File: config.mk
export PLATFORM = ihp-sg13g2
export DESIGN_NAME = mux_rr_sched
export DESIGN_NICKNAME = d
export VERILOG_FILES = /design/src/rtl/mux_sched_pkg.sv /design/src/rtl/mux_rr_sched_rr_pick.sv /design/src/rtl/mux_rr_sched.sv
export SDC_FILE = /design/constraint.sdc
export NUM_CORES = 1
export LEC_CHECK = 0
export ABC_AREA = 1
export BUFFER_PORTS_ARGS = -buffer_cell sg13g2_buf_2
export CAP_MARGIN = 15
export CELL_PAD_IN_SITES_DETAIL_PLACEMENT = 0
export CELL_PAD_IN_SITES_GLOBAL_PLACEMENT = 2
export CORE_UTILIZATION = 35
export DETAILED_ROUTE_END_ITERATION = 7
export HOLD_SLACK_MARGIN = 0.08
export PLACE_DENSITY = 0.84
export SETUP_SLACK_MARGIN = 0.15
export SYNTH_ARGS = -nofsm -noshare
export SYNTH_HDL_FRONTEND = slang
export SYNTH_HIERARCHICAL = 1
export SYNTH_SLANG_ARGS = --single-unit
File: constraint.sdc
create_clock -name CLK -period 13.3 [get_ports CLK]
set_input_delay 1.33 -clock CLK [delete_from_list [all_inputs] [get_ports CLK]]
set_output_delay 1.33 -clock CLK [all_outputs]
set_load 0.03 [all_outputs]
File: src/rtl/mux_sched_pkg.sv
// Shared definitions for the round-robin mux scheduler: FSM encoding,
// burst-length limits and the beat-counter width that covers them.
package mux_sched_pkg;

  typedef enum logic {
    ST_IDLE = 1'b0,
    ST_BUSY = 1'b1
  } sched_state_e;

  localparam int MAX_BURST_MIN = 1;
  localparam int MAX_BURST_MAX = 16;

  // Counter holds 0..MAX_BURST_MAX-1
  localparam int CNT_W = 4;

endpackage

File: src/rtl/mux_rr_sched_rr_pick.sv
// Combinational round-robin search: first set bit of (req & ~excl) starting
// at ptr+1 and wrapping N-1 -> 0; ptr itself is the last candidate visited.
module rr_pick
  import mux_sched_pkg::*;
#(
  parameter int N    = 32,
  parameter int SELW = 5
) (
  input  logic [N-1:0]    req,
  input  logic [SELW-1:0] ptr,
  input  logic [N-1:0]    excl,
  output logic [SELW-1:0] idx,
  output logic            found
);

  logic [N-1:0] req_eff;

  function automatic logic [SELW-1:0] wrap_idx(input logic [SELW-1:0] base, input int off);
    int s;
    s = (int'(base) + off) % N;
    return SELW'(s);
  endfunction

  assign req_eff = req & ~excl;

  // Walk from the farthest offset down so the nearest candidate wins last.
  always_comb begin
    idx   = '0;
    found = 1'b0;
    for (int i = N; i >= 1; i--) begin
      if (req_eff[wrap_idx(ptr, i)]) begin
        idx   = wrap_idx(ptr, i);
        found = 1'b1;
      end
    end
  end

endmodule

File: src/rtl/mux_rr_sched.sv
// Round-robin scheduler that owns the select of an N:1 mux tree, granting one
// requester at a time for bursts of up to MAX_BURST beats.
module mux_rr_sched
  import mux_sched_pkg::*;
#(
  parameter int N         = 32,
  parameter int SELW      = 5,
  parameter int MAX_BURST = 4
) (
  input  logic            CLK,
  input  logic            RST,
  input  logic [N-1:0]    REQ,
  input  logic            READY,
  output logic [SELW-1:0] SEL,
  output logic [N-1:0]    GNT,
  output logic            VALID,
  output logic            LAST
);

  if (MAX_BURST < MAX_BURST_MIN || MAX_BURST > MAX_BURST_MAX) begin : g_bad_burst
    $error("mux_rr_sched: MAX_BURST out of range");
  end
  if (SELW != $clog2(N)) begin : g_bad_selw
    $error("mux_rr_sched: SELW must equal clog2(N)");
  end

  localparam logic [CNT_W-1:0] LAST_CNT = CNT_W'(MAX_BURST - 1);
  localparam logic [SELW-1:0]  PTR_RST  = SELW'(N - 1);

  sched_state_e    state_q, state_d;
  logic [N-1:0]    gnt_q, gnt_d;
  logic [SELW-1:0] sel_q, sel_d;
  logic [SELW-1:0] ptr_q, ptr_d;
  logic [CNT_W-1:0] cnt_q, cnt_d;

  logic            busy;
  logic            own_req;
  logic            xfer;
  logic            rel;
  logic [SELW-1:0] pick_ptr;
  logic [N-1:0]    pick_excl;
  logic [SELW-1:0] pick_idx;
  logic            pick_found;

  assign busy    = (state_q == ST_BUSY);
  assign own_req = REQ[sel_q];
  assign VALID   = busy & own_req;
  assign LAST    = busy & (cnt_q == LAST_CNT);
  assign xfer    = VALID & READY;
  assign rel     = busy & (~own_req | (xfer & LAST));

  assign SEL = sel_q;
  assign GNT = gnt_q;

  // On release the search restarts after the released owner, which is only
  // eligible again when nobody else is asking.
  always_comb begin
    pick_ptr  = ptr_q;
    pick_excl = '0;
    if (rel) begin
      pick_ptr = sel_q;
      if ((REQ & ~gnt_q) != '0) begin
        pick_excl = gnt_q;
      end
    end
  end

  rr_pick #(
    .N    (N),
    .SELW (SELW)
  ) u_rr_pick (
    .req   (REQ),
    .ptr   (pick_ptr),
    .excl  (pick_excl),
    .idx   (pick_idx),
    .found (pick_found)
  );

  always_comb begin
    state_d = state_q;
    gnt_d   = gnt_q;
    sel_d   = sel_q;
    ptr_d   = ptr_q;
    cnt_d   = cnt_q;
    case (state_q)
      ST_IDLE: begin
        if (pick_found) begin
          state_d = ST_BUSY;
          gnt_d   = {{(N-1){1'b0}}, 1'b1} << pick_idx;
          sel_d   = pick_idx;
          cnt_d   = '0;
        end
      end
      ST_BUSY: begin
        if (rel) begin
          ptr_d = sel_q;
          cnt_d = '0;
          if (pick_found) begin
            gnt_d = {{(N-1){1'b0}}, 1'b1} << pick_idx;
            sel_d = pick_idx;
          end else begin
            state_d = ST_IDLE;
            gnt_d   = '0;
            sel_d   = '0;
          end
        end else if (xfer) begin
          cnt_d = cnt_q + 1'b1;
        end
      end
      default: begin
        state_d = ST_IDLE;
        gnt_d   = '0;
        sel_d   = '0;
        cnt_d   = '0;
      end
    endcase
  end

  always_ff @(posedge CLK) begin
    if (RST) begin
      state_q <= ST_IDLE;
      gnt_q   <= '0;
      sel_q   <= '0;
      ptr_q   <= PTR_RST;
      cnt_q   <= '0;
    end else begin
      state_q <= state_d;
      gnt_q   <= gnt_d;
      sel_q   <= sel_d;
      ptr_q   <= ptr_d;
      cnt_q   <= cnt_d;
    end
  end

endmodule
Word-level counts from Yosys, hierarchy flattened
Cells that the tools add are included.

Bits in registers: 47. Bits of input ports: 35. Output and inout bits: 39. Word-level logic and storage cells: 239.

Add/sub/neg operators: 33. Order comparisons: 33. Equal/unequal tests: 4. Shift operators: 1. Mux-type cells: 148. Bitwise gates (word level): 12. Reductions and logical operators: 3.

Operators with widths (count): less-than comparator 5 x 6 -> 1 bit, second input constant (33); 2-to-1 mux 5 bit (36); binary-select mux 1 bit (select 5 bit) (33); 2-to-1 mux 32 bit (5); adder 5 bit, second input constant (16); 2-to-1 mux 1 bit (67); AND 32 bit (2); inverter 32 bit (2); one-hot mux 32 bit (2 select lines) (1); adder 5 x 4 -> 5 bit, second input constant (8); nonzero test 32 bit (1); << shifter 1 x 5 -> 32 bit, first input constant (1); adder 5 x 3 -> 5 bit, second input constant (4); 2-to-1 mux 4 bit (3); adder 5 x 1 -> 5 bit, second input constant (2); adder 5 x 2 -> 5 bit, second input constant (2); one-hot mux 5 bit (2 select lines) (1); one-hot mux 4 bit (2 select lines) (1); AND 1 bit (5); adder 4 x 1 -> 4 bit, second input constant (1); equality test 4 x 2 -> 1 bit, second input constant (1); AND reduction 2 bit (2); inequality test 3 x 1 -> 1 bit, second input constant (1); inequality test 2 x 1 -> 1 bit, second input constant (1); 4 further kinds (5).

Logic depth before layout (Yosys ltp)
Gate-level depths: netlist (run 1).

Depth after elaboration: 48. Gate-level depth with buffers: 72. Mapped depth without buffers: 65.

By module
Netlist (run 1), hierarchy kept.

By module, submodules not included: rr_pick (times used 1, cells each 868, area an instance 7809.1 um^2, sequential area each 0.0 um^2); mux_rr_sched (times used 1, cells each 487, area an instance 6602.1 um^2, sequential area each 2302.5 um^2).

Worst setup path before layout (run 1)
OpenSTA, ideal clock, no wires.

Path type: input -> register. From: in REQ[27]. To: reg gnt_q[15], in the netlist GNT[15]. Library setup time: 0.123 ns. Arrival time: 5.303 ns. Required time: 13.177 ns. Path slack: 7.874 ns. Cell stages on the path: 66. Path through: nor2_1 nor2b_1 nand2_1 nand3_1 nand3_1 nand3_1 nand3_1 buf_4 nand2_2 buf_8 buf_4 nand2_1 nand2_1 xnor2_1 buf_8 nand3_1 nand3_1 nand3_1 [... 30 more ...] nand2_2 nand2_2 nand2_2 nand2_2 nand2_2 nand2_2 nand2_2 nand2_2 nand2_2 nand2_2 nand2_2 buf_1 inv_1 nor4_1 nand2_1 nand2_2 nand2_2 nor2_2.

Elaborated cells on any way between the ends: 183. Those cells by class: 32 x add/sub; 2 x eq/ne; 1 x shift; 137 x mux; 9 x bitwise; 2 x reduce/logical.

RTL lines: from (decl) (line mux_rr_sched.sv:12) `input logic [N-1:0] REQ,`; binary-select mux 1 bit (select 5 bit) * (line mux_rr_sched.sv:46) `assign own_req = REQ[sel_q];`; 2-to-1 mux 1 bit (implied by the code) * (line mux_rr_sched.sv:46); AND 1 bit (line mux_rr_sched.sv:47) `assign VALID = busy & own_req;`; AND 1 bit (line mux_rr_sched.sv:49) `assign xfer = VALID & READY;`; AND 1 bit (line mux_rr_sched.sv:50) `assign rel = busy & (~own_req | (xfer & LAST));`; OR 1 bit * (line mux_rr_sched.sv:50); AND 1 bit * (line mux_rr_sched.sv:50); 2-to-1 mux 5 bit *; named net pick_ptr[1] (line mux_rr_sched.sv:40) `logic [SELW-1:0] pick_ptr;`; [... 2 more ...]; 2-to-1 mux 1 bit (implied by the code) (line mux_rr_sched_rr_pick.sv:31) `if (req_eff[wrap_idx(ptr, i)]) begin`; 2-to-1 mux 5 bit (31 in a row) (line mux_rr_sched_rr_pick.sv:31); 2-to-1 mux 5 bit * (line mux_rr_sched_rr_pick.sv:31); named net pick_idx[2] (line mux_rr_sched.sv:42) `logic [SELW-1:0] pick_idx;`; << shifter 1 x 5 -> 32 bit * (line mux_rr_sched.sv:89, mux_rr_sched.sv:99); 2-to-1 mux 32 bit (line mux_rr_sched.sv:98) `if (pick_found) begin`; 2-to-1 mux 32 bit (line mux_rr_sched.sv:95) `if (rel) begin`; one-hot mux 32 bit (2 select lines) * (line mux_rr_sched.sv:85) `case (state_q)`; to (signal assigned) (line mux_rr_sched.sv:128) `gnt_q <= gnt_d;`; to (decl) (line mux_rr_sched.sv:31) `logic [N-1:0] gnt_q, gnt_d;`.

The timed path passes the listed nets; every way through them passes the cells marked *. The select of a mux whose other input is x is not followed. A chain may end at the register's enable or synchronous reset.

Worst setup path in the final report (run 1)
From: in REQ[7]. To: reg gnt_q[2], in the netlist GNT[2].

Same word-level chain as after synthesis.

==> results.toml, run 1 <==
[run_status]
status = "finished, final reports clean"

[synthesis]
ys_warn_count = 4
ys_ff_latch = 47
synth_area_sq_um = 14400
avgSynthCellArea_sq_um = 10.6
syn_inst = 1355
ys.flop_type = "dfrbpq_1"
yosysSeqAreaShare = 0.160
yosys.cell_types.count = 38

[floorplanning]
io_pins = 74
die_area_sq_um = 56600
taps = 0
die_x_um = 238
initial_core_util = 0.355
core_sq_um = 40600
die_h_um = 238
placementRows = 53

[critical_path]
path_class = "input port to flop"
cp_max_fo = 8
worst_setup_path_start_kind = "input port"
crit_required_ns = 13.36
cpMaxStageDelayCell = "buf_1"
worstPathArrival_ns = 6.78
end_kind = "flop"
crit_path_frequent_cell = "nand2_1"
max_stage_delay_ns = 0.25

[sta]
hold_viol_final = 0
clock_skew_ns = 0.00469
finalSetupViolations = 0
fmax_mhz = 149
worstMarginPinSlew_ns = 0.545
grt_setup_unrepaired = "no"
finalCriticalPeriod_ns = 6.72
drv_fanout = 0
fin_tns_setup_ns = 0
finalCritPeriodShare = 0.505
max_slew_margin = 0.783
slew_violations = 0

[hold_path]
min_path_type = "flop to flop"

[route]
drt-total-wl_um = 44600
firstDrtPassIters = 5
vias = 9612
drt_drc_violations_left = 0
antenna_left = 0
via_per_inst = 6.40
wire_per_inst_um = 29.7
drtIter0Drc = 705

[global_route]
metal3_usage = 0.163
grt_overflow = 0
grt_use_metal4 = 0.00282
use_metal2 = 0.252
grt_first_pass_wirelength_um = 66300
grt_max_degree = 9
track_usage = 0.102
grt-busiest-layer = "Metal2"
grt_pass1_vias = 9443
antenna_found_initial = 0

[cells_and_area]
syn_to_final_growth_pct = 5.14
nFillCells = 2881
multiInputGateArea_sq_um = 10000
drive_above_1_share = 0.181
nets = 1537
ff_latch_area_sq_um = 2300
antennaDiodeCount = 0

[clock_network]
numCtsBuffers = 9
clk_pin_slew_ns = 0.03
cts_sinks = 47
clockBufferDepth = 2
postCtsSetupRepairBufs = 0
ctsResizeCount = 0
worstSkewPairLatency_ns = 0.18
hold_buffers = 0
cts_root_buf = "buf_8"
cts_tree = "done"
h-tree-depth = 3

[place]
portBuffers = 73
place_congestion = 0.547
place_hpwl_um = 38300

[job]
cap_violations = 0
flip-flops by register name (all words and copies together), names as in the netlist:
register  flops
GNT          32
SEL           5
ptr_q         5
cnt_q         4
busy          1
cell type report:
| type | instances | area share |
|---|---|---|
| Sequential cell | 47 | 0.152 |
| Tie cell | 47 | 0.0225 |
| Timing Repair Buffer | 171 | 0.0906 |
| Multi-Input combinational cell | 1073 | 0.662 |
| Inverter | 153 | 0.0583 |
| Clock inverter | 1 | 0.000359 |
| Clock buffer | 9 | 0.0140 |
path summary, 6_finish.rpt:
path | startpoint | to | slack (ns) | cells past startpoint
hold reg to reg | ptr_q[1]$_SDFFE_PP1P_ | ptr_q[1]$_SDFFE_PP1P_ | 0.32 | 2
setup reg to reg | SEL[2]$_SDFFE_PP0P_ | GNT[2]$_SDFFE_PP0P_ | 7.08 | 60
hold / removal | ptr_q[1]$_SDFFE_PP1P_ | ptr_q[1]$_SDFFE_PP1P_ | 0.32 | 2
setup / recovery | REQ[7] | GNT[2]$_SDFFE_PP0P_ | 6.58 | 59
kinds of logic (layout without fill, tap and decap cells):
logic type | Yosys count | after routing | share of synthesized area
buffers and inverters | 234 | 334 | 0.144
xor gates and xnor gates | 17 | 17 | 0.0171
other | 1 | 47 | 0.000504
and+or+nand+nor | 876 | 876 | 0.556
AOI/OAI and AO/OA | 172 | 172 | 0.113
DFF | 47 | 47 | 0.160
muxes | 8 | 8 | 0.0101
placed cells by master, fill, tap and decap left out, types with 2 or more instances in the layout:
master / synthesis / final
nor4_1: 22 / 22
a221oi_1: 2 / 2
o21ai_1: 25 / 25
inv_2: 9 / 9
a21o_1: 4 / 4
xor2_1: 2 / 2
tiehi: 1 / 47
nand2_1: 193 / 193
nor3_2: 30 / 30
or2_1: 3 / 3
nor2_1: 88 / 88
nor3_1: 4 / 4
dfrbpq_1: 47 / 47
inv_1: 139 / 140
nand4_1: 8 / 8
nor2b_1: 12 / 12
nand3_1: 336 / 336
inv_4: 4 / 4
nand3b_1: 2 / 2
xnor2_1: 15 / 15
and2_1: 15 / 15
nand2_2: 120 / 120
a22oi_1: 15 / 15
buf_2: 16 / 73
mux2_1: 8 / 8
nand2b_1: 15 / 15
buf_1: 19 / 98
a21oi_2: 3 / 3
a21oi_1: 123 / 123
and3_1: 5 / 5
buf_8: 19 / 9
nor2_2: 20 / 20
metrics by stage:
stage,hold WS (ns),cells,instance area [sq um],worst slack [ns],util
after floorplan,0.288,1401,14700,7.87,-
after global placement,0.307,1491,14900,6.57,0.368
after detailed placement,0.309,1491,14900,6.50,0.368
after CTS,0.318,1501,15200,6.68,0.373
after global routing,0.334,1501,15200,5.99,0.373
final,0.315,1501,15200,6.58,0.373
critical path: cells and delay by family:
family                 cells  cell delay [ns]
buffers and inverters      8             1.43
and+or+nand+nor           47             3.55
AOI/OAI and AO/OA          4             0.40
Yosys cell counts (all sizes together) (16+ instances only):
library cell | count | area, sq um
buf | 81 | 1180
a21oi | 126 | 1160
dfrbpq | 47 | 2300
inv | 153 | 884
nor2 | 108 | 856
nand3 | 336 | 3050
nand2b | 16 | 151
nor3 | 34 | 526
nand2 | 313 | 2710
nor4 | 23 | 261
o21ai | 25 | 227
layer usage:
layer	part of all wire	vias to the layer above	wire length, um
Metal1	-	4787	-
Metal2	0.48	4439	21600
Metal3	0.45	380	20000
Metal4	0.067	6	2980
Metal5	0.0010	-	45
Power of run 1 is not shown: default switching activity piles up to over one toggle a cycle in this logic, so the estimate is an artifact.
==> inputs of run 2 (changes only) <==
==> constraint.sdc (replaced) <==
create_clock -name CLK -period 6.2 [get_ports CLK]
set_input_delay 0.62 -clock CLK [delete_from_list [all_inputs] [get_ports CLK]]
set_output_delay 0.62 -clock CLK [all_outputs]
set_load 0.03 [all_outputs]
==> run 2 against run 1 <==
Sequential share of layout area fell by 0.23 points. Via count rose by 0.65%. Non-clock buffer count rose by 19. Critical path depth rose by 2. Design area rose by 1.6%. Clock skew fell by 0.0028 ns. Register-to-register slack got worse by 6.4 ns. Count of clock-buffer cells in the layout did not move. Global-route usage fell by 0.077 points. Routed wire length barely moved. Final cell count rose by 1.3%. Highest routed layer unchanged.
==> results.toml, run 2 (synthesized netlist as in run 1, its figures left out) <==
[critical_path]
end_kind = "flop"
cpMaxStageDelayCell = "xnor2_1"
worstPathArrival_ns = 5.66
worst_setup_path_start_kind = "input port"
timing.rr.start = "SEL[2]$_SDFFE_PP0P_"
r2r_cells = 61
path_class = "input port to flop"
timing.rr.end = "GNT[12]$_SDFFE_PP0P_"
cp_max_fo = 8
crit_required_ns = 6.26
max_stage_delay_ns = 0.46
crit_path_frequent_cell = "nand2_2"
crit_buf_inv = 5
cp_num_cells = 61
critical-path-top-delay-family = "simple AND/OR/NAND/NOR gates"
rrSetupSlack_ns = 0.69
critPathCapture = "GNT[12]$_SDFFE_PP0P_"
startpoint = "REQ[0]"

[sta]
fmax_mhz = 179
hold_viol_final = 0
finalSetupViolations = 0
finalCritPeriodShare = 0.903
clock_skew_ns = 0.00185
fin_tns_setup_ns = 0
slew_violations = 0
worst_slack_ns = 0.602
worstMarginPinSlew_ns = 0.517
finalCriticalPeriod_ns = 5.60
drv_fanout = 0
grt_setup_unrepaired = "no"
max_slew_margin = 0.794

[route]
drt_drc_violations_left = 0
wire_per_inst_um = 29.3
wl_metal2_um = 21600
firstDrtPassIters = 5
via_per_inst = 6.36
metal4_wirelength_um = 3120
dr_wl_metal3_um = 19800
drtIter0Drc = 585
vias = 9674
drt-total-wl_um = 44600
antenna_left = 0
top_layer_used = "Metal5"

[clock_network]
clockBufferDepth = 2
numCtsBuffers = 9
h-tree-depth = 3
clk_pin_slew_ns = 0.03
hold_buffers = 0
cts_tree = "done"
cts_sinks = 47
worstSkewPairLatency_ns = 0.18
cts_root_buf = "buf_8"

[floorplanning]
die_x_um = 238
taps = 0
io_pins = 74
die_h_um = 238
core_sq_um = 40600
placementRows = 53
die_area_sq_um = 56600
initial_core_util = 0.355

[cells_and_area]
antennaDiodeCount = 0
final_cell_area_sq_um = 15400
drive_above_1_share = 0.191
final_cell_mix = "nand3_1 (336), nand2_1 (191), inv_1 (138)"
largest_reg_flops = 32
nFillCells = 2878
final_common_cell = "nand3_1"
syn_to_final_growth_pct = 6.81
fin_util = 0.379
nets = 1556

[job]
cap_violations = 0

[place]
place_ws_ns = 0.296
place_congestion = 0.513
placed_cell_area_sq_um = 15000
portBuffers = 73
place_hpwl_um = 38400

[hold_path]
min_path_type = "flop to flop"
hold_depth = 2

[run_status]
status = "finished, final reports clean"

[global_route]
antenna_found_initial = 0
grt_overflow = 0
track_usage = 0.101
grt_pass1_vias = 9298
grt_max_degree = 9
grt_first_pass_wirelength_um = 65700
[run 2: worst register-to-register path: cells and delay by family, from the launching register on]
family          cells  stage delay [ns]
compound gates      1             0.12
buf+inv             5             0.78
xor+xnor            1             0.46
simple gates       54             3.76
flops               1             0.26
[run 2: worst min-delay path by stage]
stage,slack [ns],endpoint,from
finish,0.31,ptr_q[3]$_SDFFE_PP1P_,ptr_q[3]$_SDFFE_PP1P_
global route,0.34,ptr_q[3]$_SDFFE_PP1P_,ptr_q[3]$_SDFFE_PP1P_
CTS,0.32,ptr_q[0]$_SDFFE_PP1P_,ptr_q[0]$_SDFFE_PP1P_
detailed placement,0.31,ptr_q[0]$_SDFFE_PP1P_,ptr_q[0]$_SDFFE_PP1P_
global placement,0.31,ptr_q[0]$_SDFFE_PP1P_,ptr_q[0]$_SDFFE_PP1P_
floorplan,0.29,ptr_q[0]$_SDFFE_PP1P_,ptr_q[0]$_SDFFE_PP1P_
[run 2: through the flow]
stage / hold slack, ns / instances
finish: 0.313 / 1520
global route: 0.336 / 1520
CTS: 0.316 / 1512
detailed placement: 0.306 / 1502
global placement: 0.306 / 1502
floorplan: 0.288 / 1401
[run 2: cell type report]
class | instances | area, sq um | share of cell area
clock buffer | 9 | 212 | 0.0138
clock inverter | 1 | 5.44 | 0.000354
inverter | 153 | 887 | 0.0576
multi-input combinational | 1073 | 10100 | 0.656
sequential | 47 | 2300 | 0.150
tie | 47 | 341 | 0.0222
timing repair buffer | 190 | 1540 | 0.100
[run 2: timing repair]
item	4_1_cts	5_1_grt
setup endpoints to repair	0	32
setup buffers	0	8
gates resized for setup	0	17
endpoints found under the hold margin	0	0
[run 2: layer usage]
layer / track usage / vias up
Metal5: 0 / -
Metal4: 0.00921 / 2
Metal2: 0.245 / 4507
Metal3: 0.160 / 339
Metal1: - / 4826
Power of run 2 is left out for the same reason.
==> inputs of run 3 (changes only) <==
--- a/config.mk
+++ b/config.mk
@@ -10,6 +10,7 @@
 export CAP_MARGIN = 15
 export CELL_PAD_IN_SITES_DETAIL_PLACEMENT = 0
 export CELL_PAD_IN_SITES_GLOBAL_PLACEMENT = 2
+export CORE_MARGIN = 24
 export CORE_UTILIZATION = 35
 export DETAILED_ROUTE_END_ITERATION = 7
 export HOLD_SLACK_MARGIN = 0.08
@@ -19,3 +20,4 @@
 export SYNTH_HDL_FRONTEND = slang
 export SYNTH_HIERARCHICAL = 1
 export SYNTH_SLANG_ARGS = --single-unit
+export TNS_END_PERCENT = 20
==> run 3 against run 2 <==
Critical path depth up 2. Non-clock buffer count up 5. Design area up 0.52%. Clock skew up 0.0012 ns. Worst setup slack worse by 0.063 ns. First-iteration DRC count up 20%. Via count up 1.9%. Worst hold slack better by 0.0037 ns. Count of clock-buffer cells in the layout unchanged. Global-route usage down 0.66 points. Maximum frequency down 1.1%.
==> results.toml, run 3 (synthesized netlist as in run 1, its figures left out) <==
[place]
place_hpwl_um = 39000
portBuffers = 73
place_congestion = 0.533

[cells_and_area]
largest_reg_flops = 32
fin_util = 0.381
syn_to_final_growth_pct = 7.36
final_cell_mix = "nand3_1 (336), nand2_1 (192), inv_1 (136)"
final_common_cell = "nand3_1"
antennaDiodeCount = 0
drive_above_1_share = 0.194
multiInputGateArea_sq_um = 10100
nFillCells = 2862
ff_latch_area_sq_um = 2300
nets = 1561

[sta]
finalSetupViolations = 0
fin_tns_setup_ns = 0
finalCriticalPeriod_ns = 5.66
clock_skew_ns = 0.00308
max_slew_margin = 0.794
worstMarginPinSlew_ns = 0.517
slew_violations = 0
finalCritPeriodShare = 0.913
drv_fanout = 0
fmax_mhz = 177
hold_viol_final = 0
grt_setup_unrepaired = "yes"

[clock_network]
h-tree-depth = 3
clockBufferDepth = 2
cts_tree = "done"
clk_pin_slew_ns = 0.03
numCtsBuffers = 9
worstSkewPairLatency_ns = 0.18
hold_buffers = 0
cts_root_buf = "buf_8"
cts_sinks = 47

[floorplanning]
die_area_sq_um = 63000
core_sq_um = 40600
die_x_um = 251
taps = 0
io_pins = 74
initial_core_util = 0.355
die_h_um = 251
placementRows = 53

[job]
cap_violations = 0

[global_route]
track_usage = 0.0946
grt_max_degree = 9
grt_overflow = 0
grt_pass1_vias = 9365
antenna_found_initial = 0
grt_first_pass_wirelength_um = 67000

[critical_path]
end_kind = "flop"
path_class = "flop to flop"
cpMaxStageDelayCell = "nor4_1"
crit_required_ns = 6.26
cp_max_fo = 8
crit_path_frequent_cell = "nand2_2"
max_stage_delay_ns = 0.32
worstPathArrival_ns = 5.72
worst_setup_path_start_kind = "flop"

[hold_path]
min_path_type = "flop to flop"

[route]
drt-total-wl_um = 45900
drtIter0Drc = 702
vias = 9860
via_per_inst = 6.47
wire_per_inst_um = 30.1
drt_drc_violations_left = 0
firstDrtPassIters = 5
antenna_left = 0

[run_status]
status = "finished, final reports clean"
[run 3: cell types whose count changed in the layout (fill, tap and decap cells not counted), moves of 2 or more]
cell | before | now
nor4_2 | 6 | 9
inv_1 | 138 | 136
nor4_1 | 17 | 14
buf_1 | 108 | 112
inv_2 | 11 | 13
[run 3: layout make-up]
class | instances | share of cell area
Clock buffer | 9 | 0.0137
Clock inverter | 1 | 0.000352
Inverter | 153 | 0.0576
Sequential cell | 47 | 0.149
Multi-Input combinational cell | 1073 | 0.655
Timing Repair Buffer | 195 | 0.102
Tie cell | 47 | 0.0220
[run 3: worst paths after layout]
path | from | to | slack (ns) | cells after the start
max | SEL[2]$_SDFFE_PP0P_ | GNT[12]$_SDFFE_PP0P_ | 0.54 | 63
min | ptr_q[1]$_SDFFE_PP1P_ | ptr_q[1]$_SDFFE_PP1P_ | 0.32 | 2
max reg2reg | SEL[2]$_SDFFE_PP0P_ | GNT[12]$_SDFFE_PP0P_ | 0.54 | 63
min reg2reg | ptr_q[1]$_SDFFE_PP1P_ | ptr_q[1]$_SDFFE_PP1P_ | 0.32 | 2
[run 3: routing by layer]
metal | routed length [um] | global-route usage | share of wire
Metal2 | 22400 | 0.229 | 0.49
Metal3 | 20600 | 0.153 | 0.45
Metal4 | 2770 | 0.00367 | 0.060
Metal5 | 100 | 0.000552 | 0.0022
[run 3: critical path, delay by kind of cell (launching register included)]
family,cells,cell delay [ns]
AO/OA/AOI/OAI,2,0.23
buffers and inverters,10,1.39
flip-flops,1,0.26
multiplexers,1,0.23
AND/OR/NAND/NOR,50,3.43
[run 3: per-stage QoR]
step	cells	setup slack [ns]	hold WS, ns	cell area (sq um)
2_1_floorplan	1401	1.45	0.288	14700
3_3_place_gp	1501	0.302	0.303	15000
3_5_place_dp	1501	0.202	0.309	15000
4_1_cts	1511	0.337	0.319	15200
5_1_grt	1525	0.0546	0.335	15500
6_report	1525	0.539	0.317	15500
[run 3: what timing repair did]
item                       in CTS  in global routing
setup endpoints to repair       0                 32
setup buffers                   0                 14
resized for setup               0                 17
Power of run 3 is left out for the same reason.
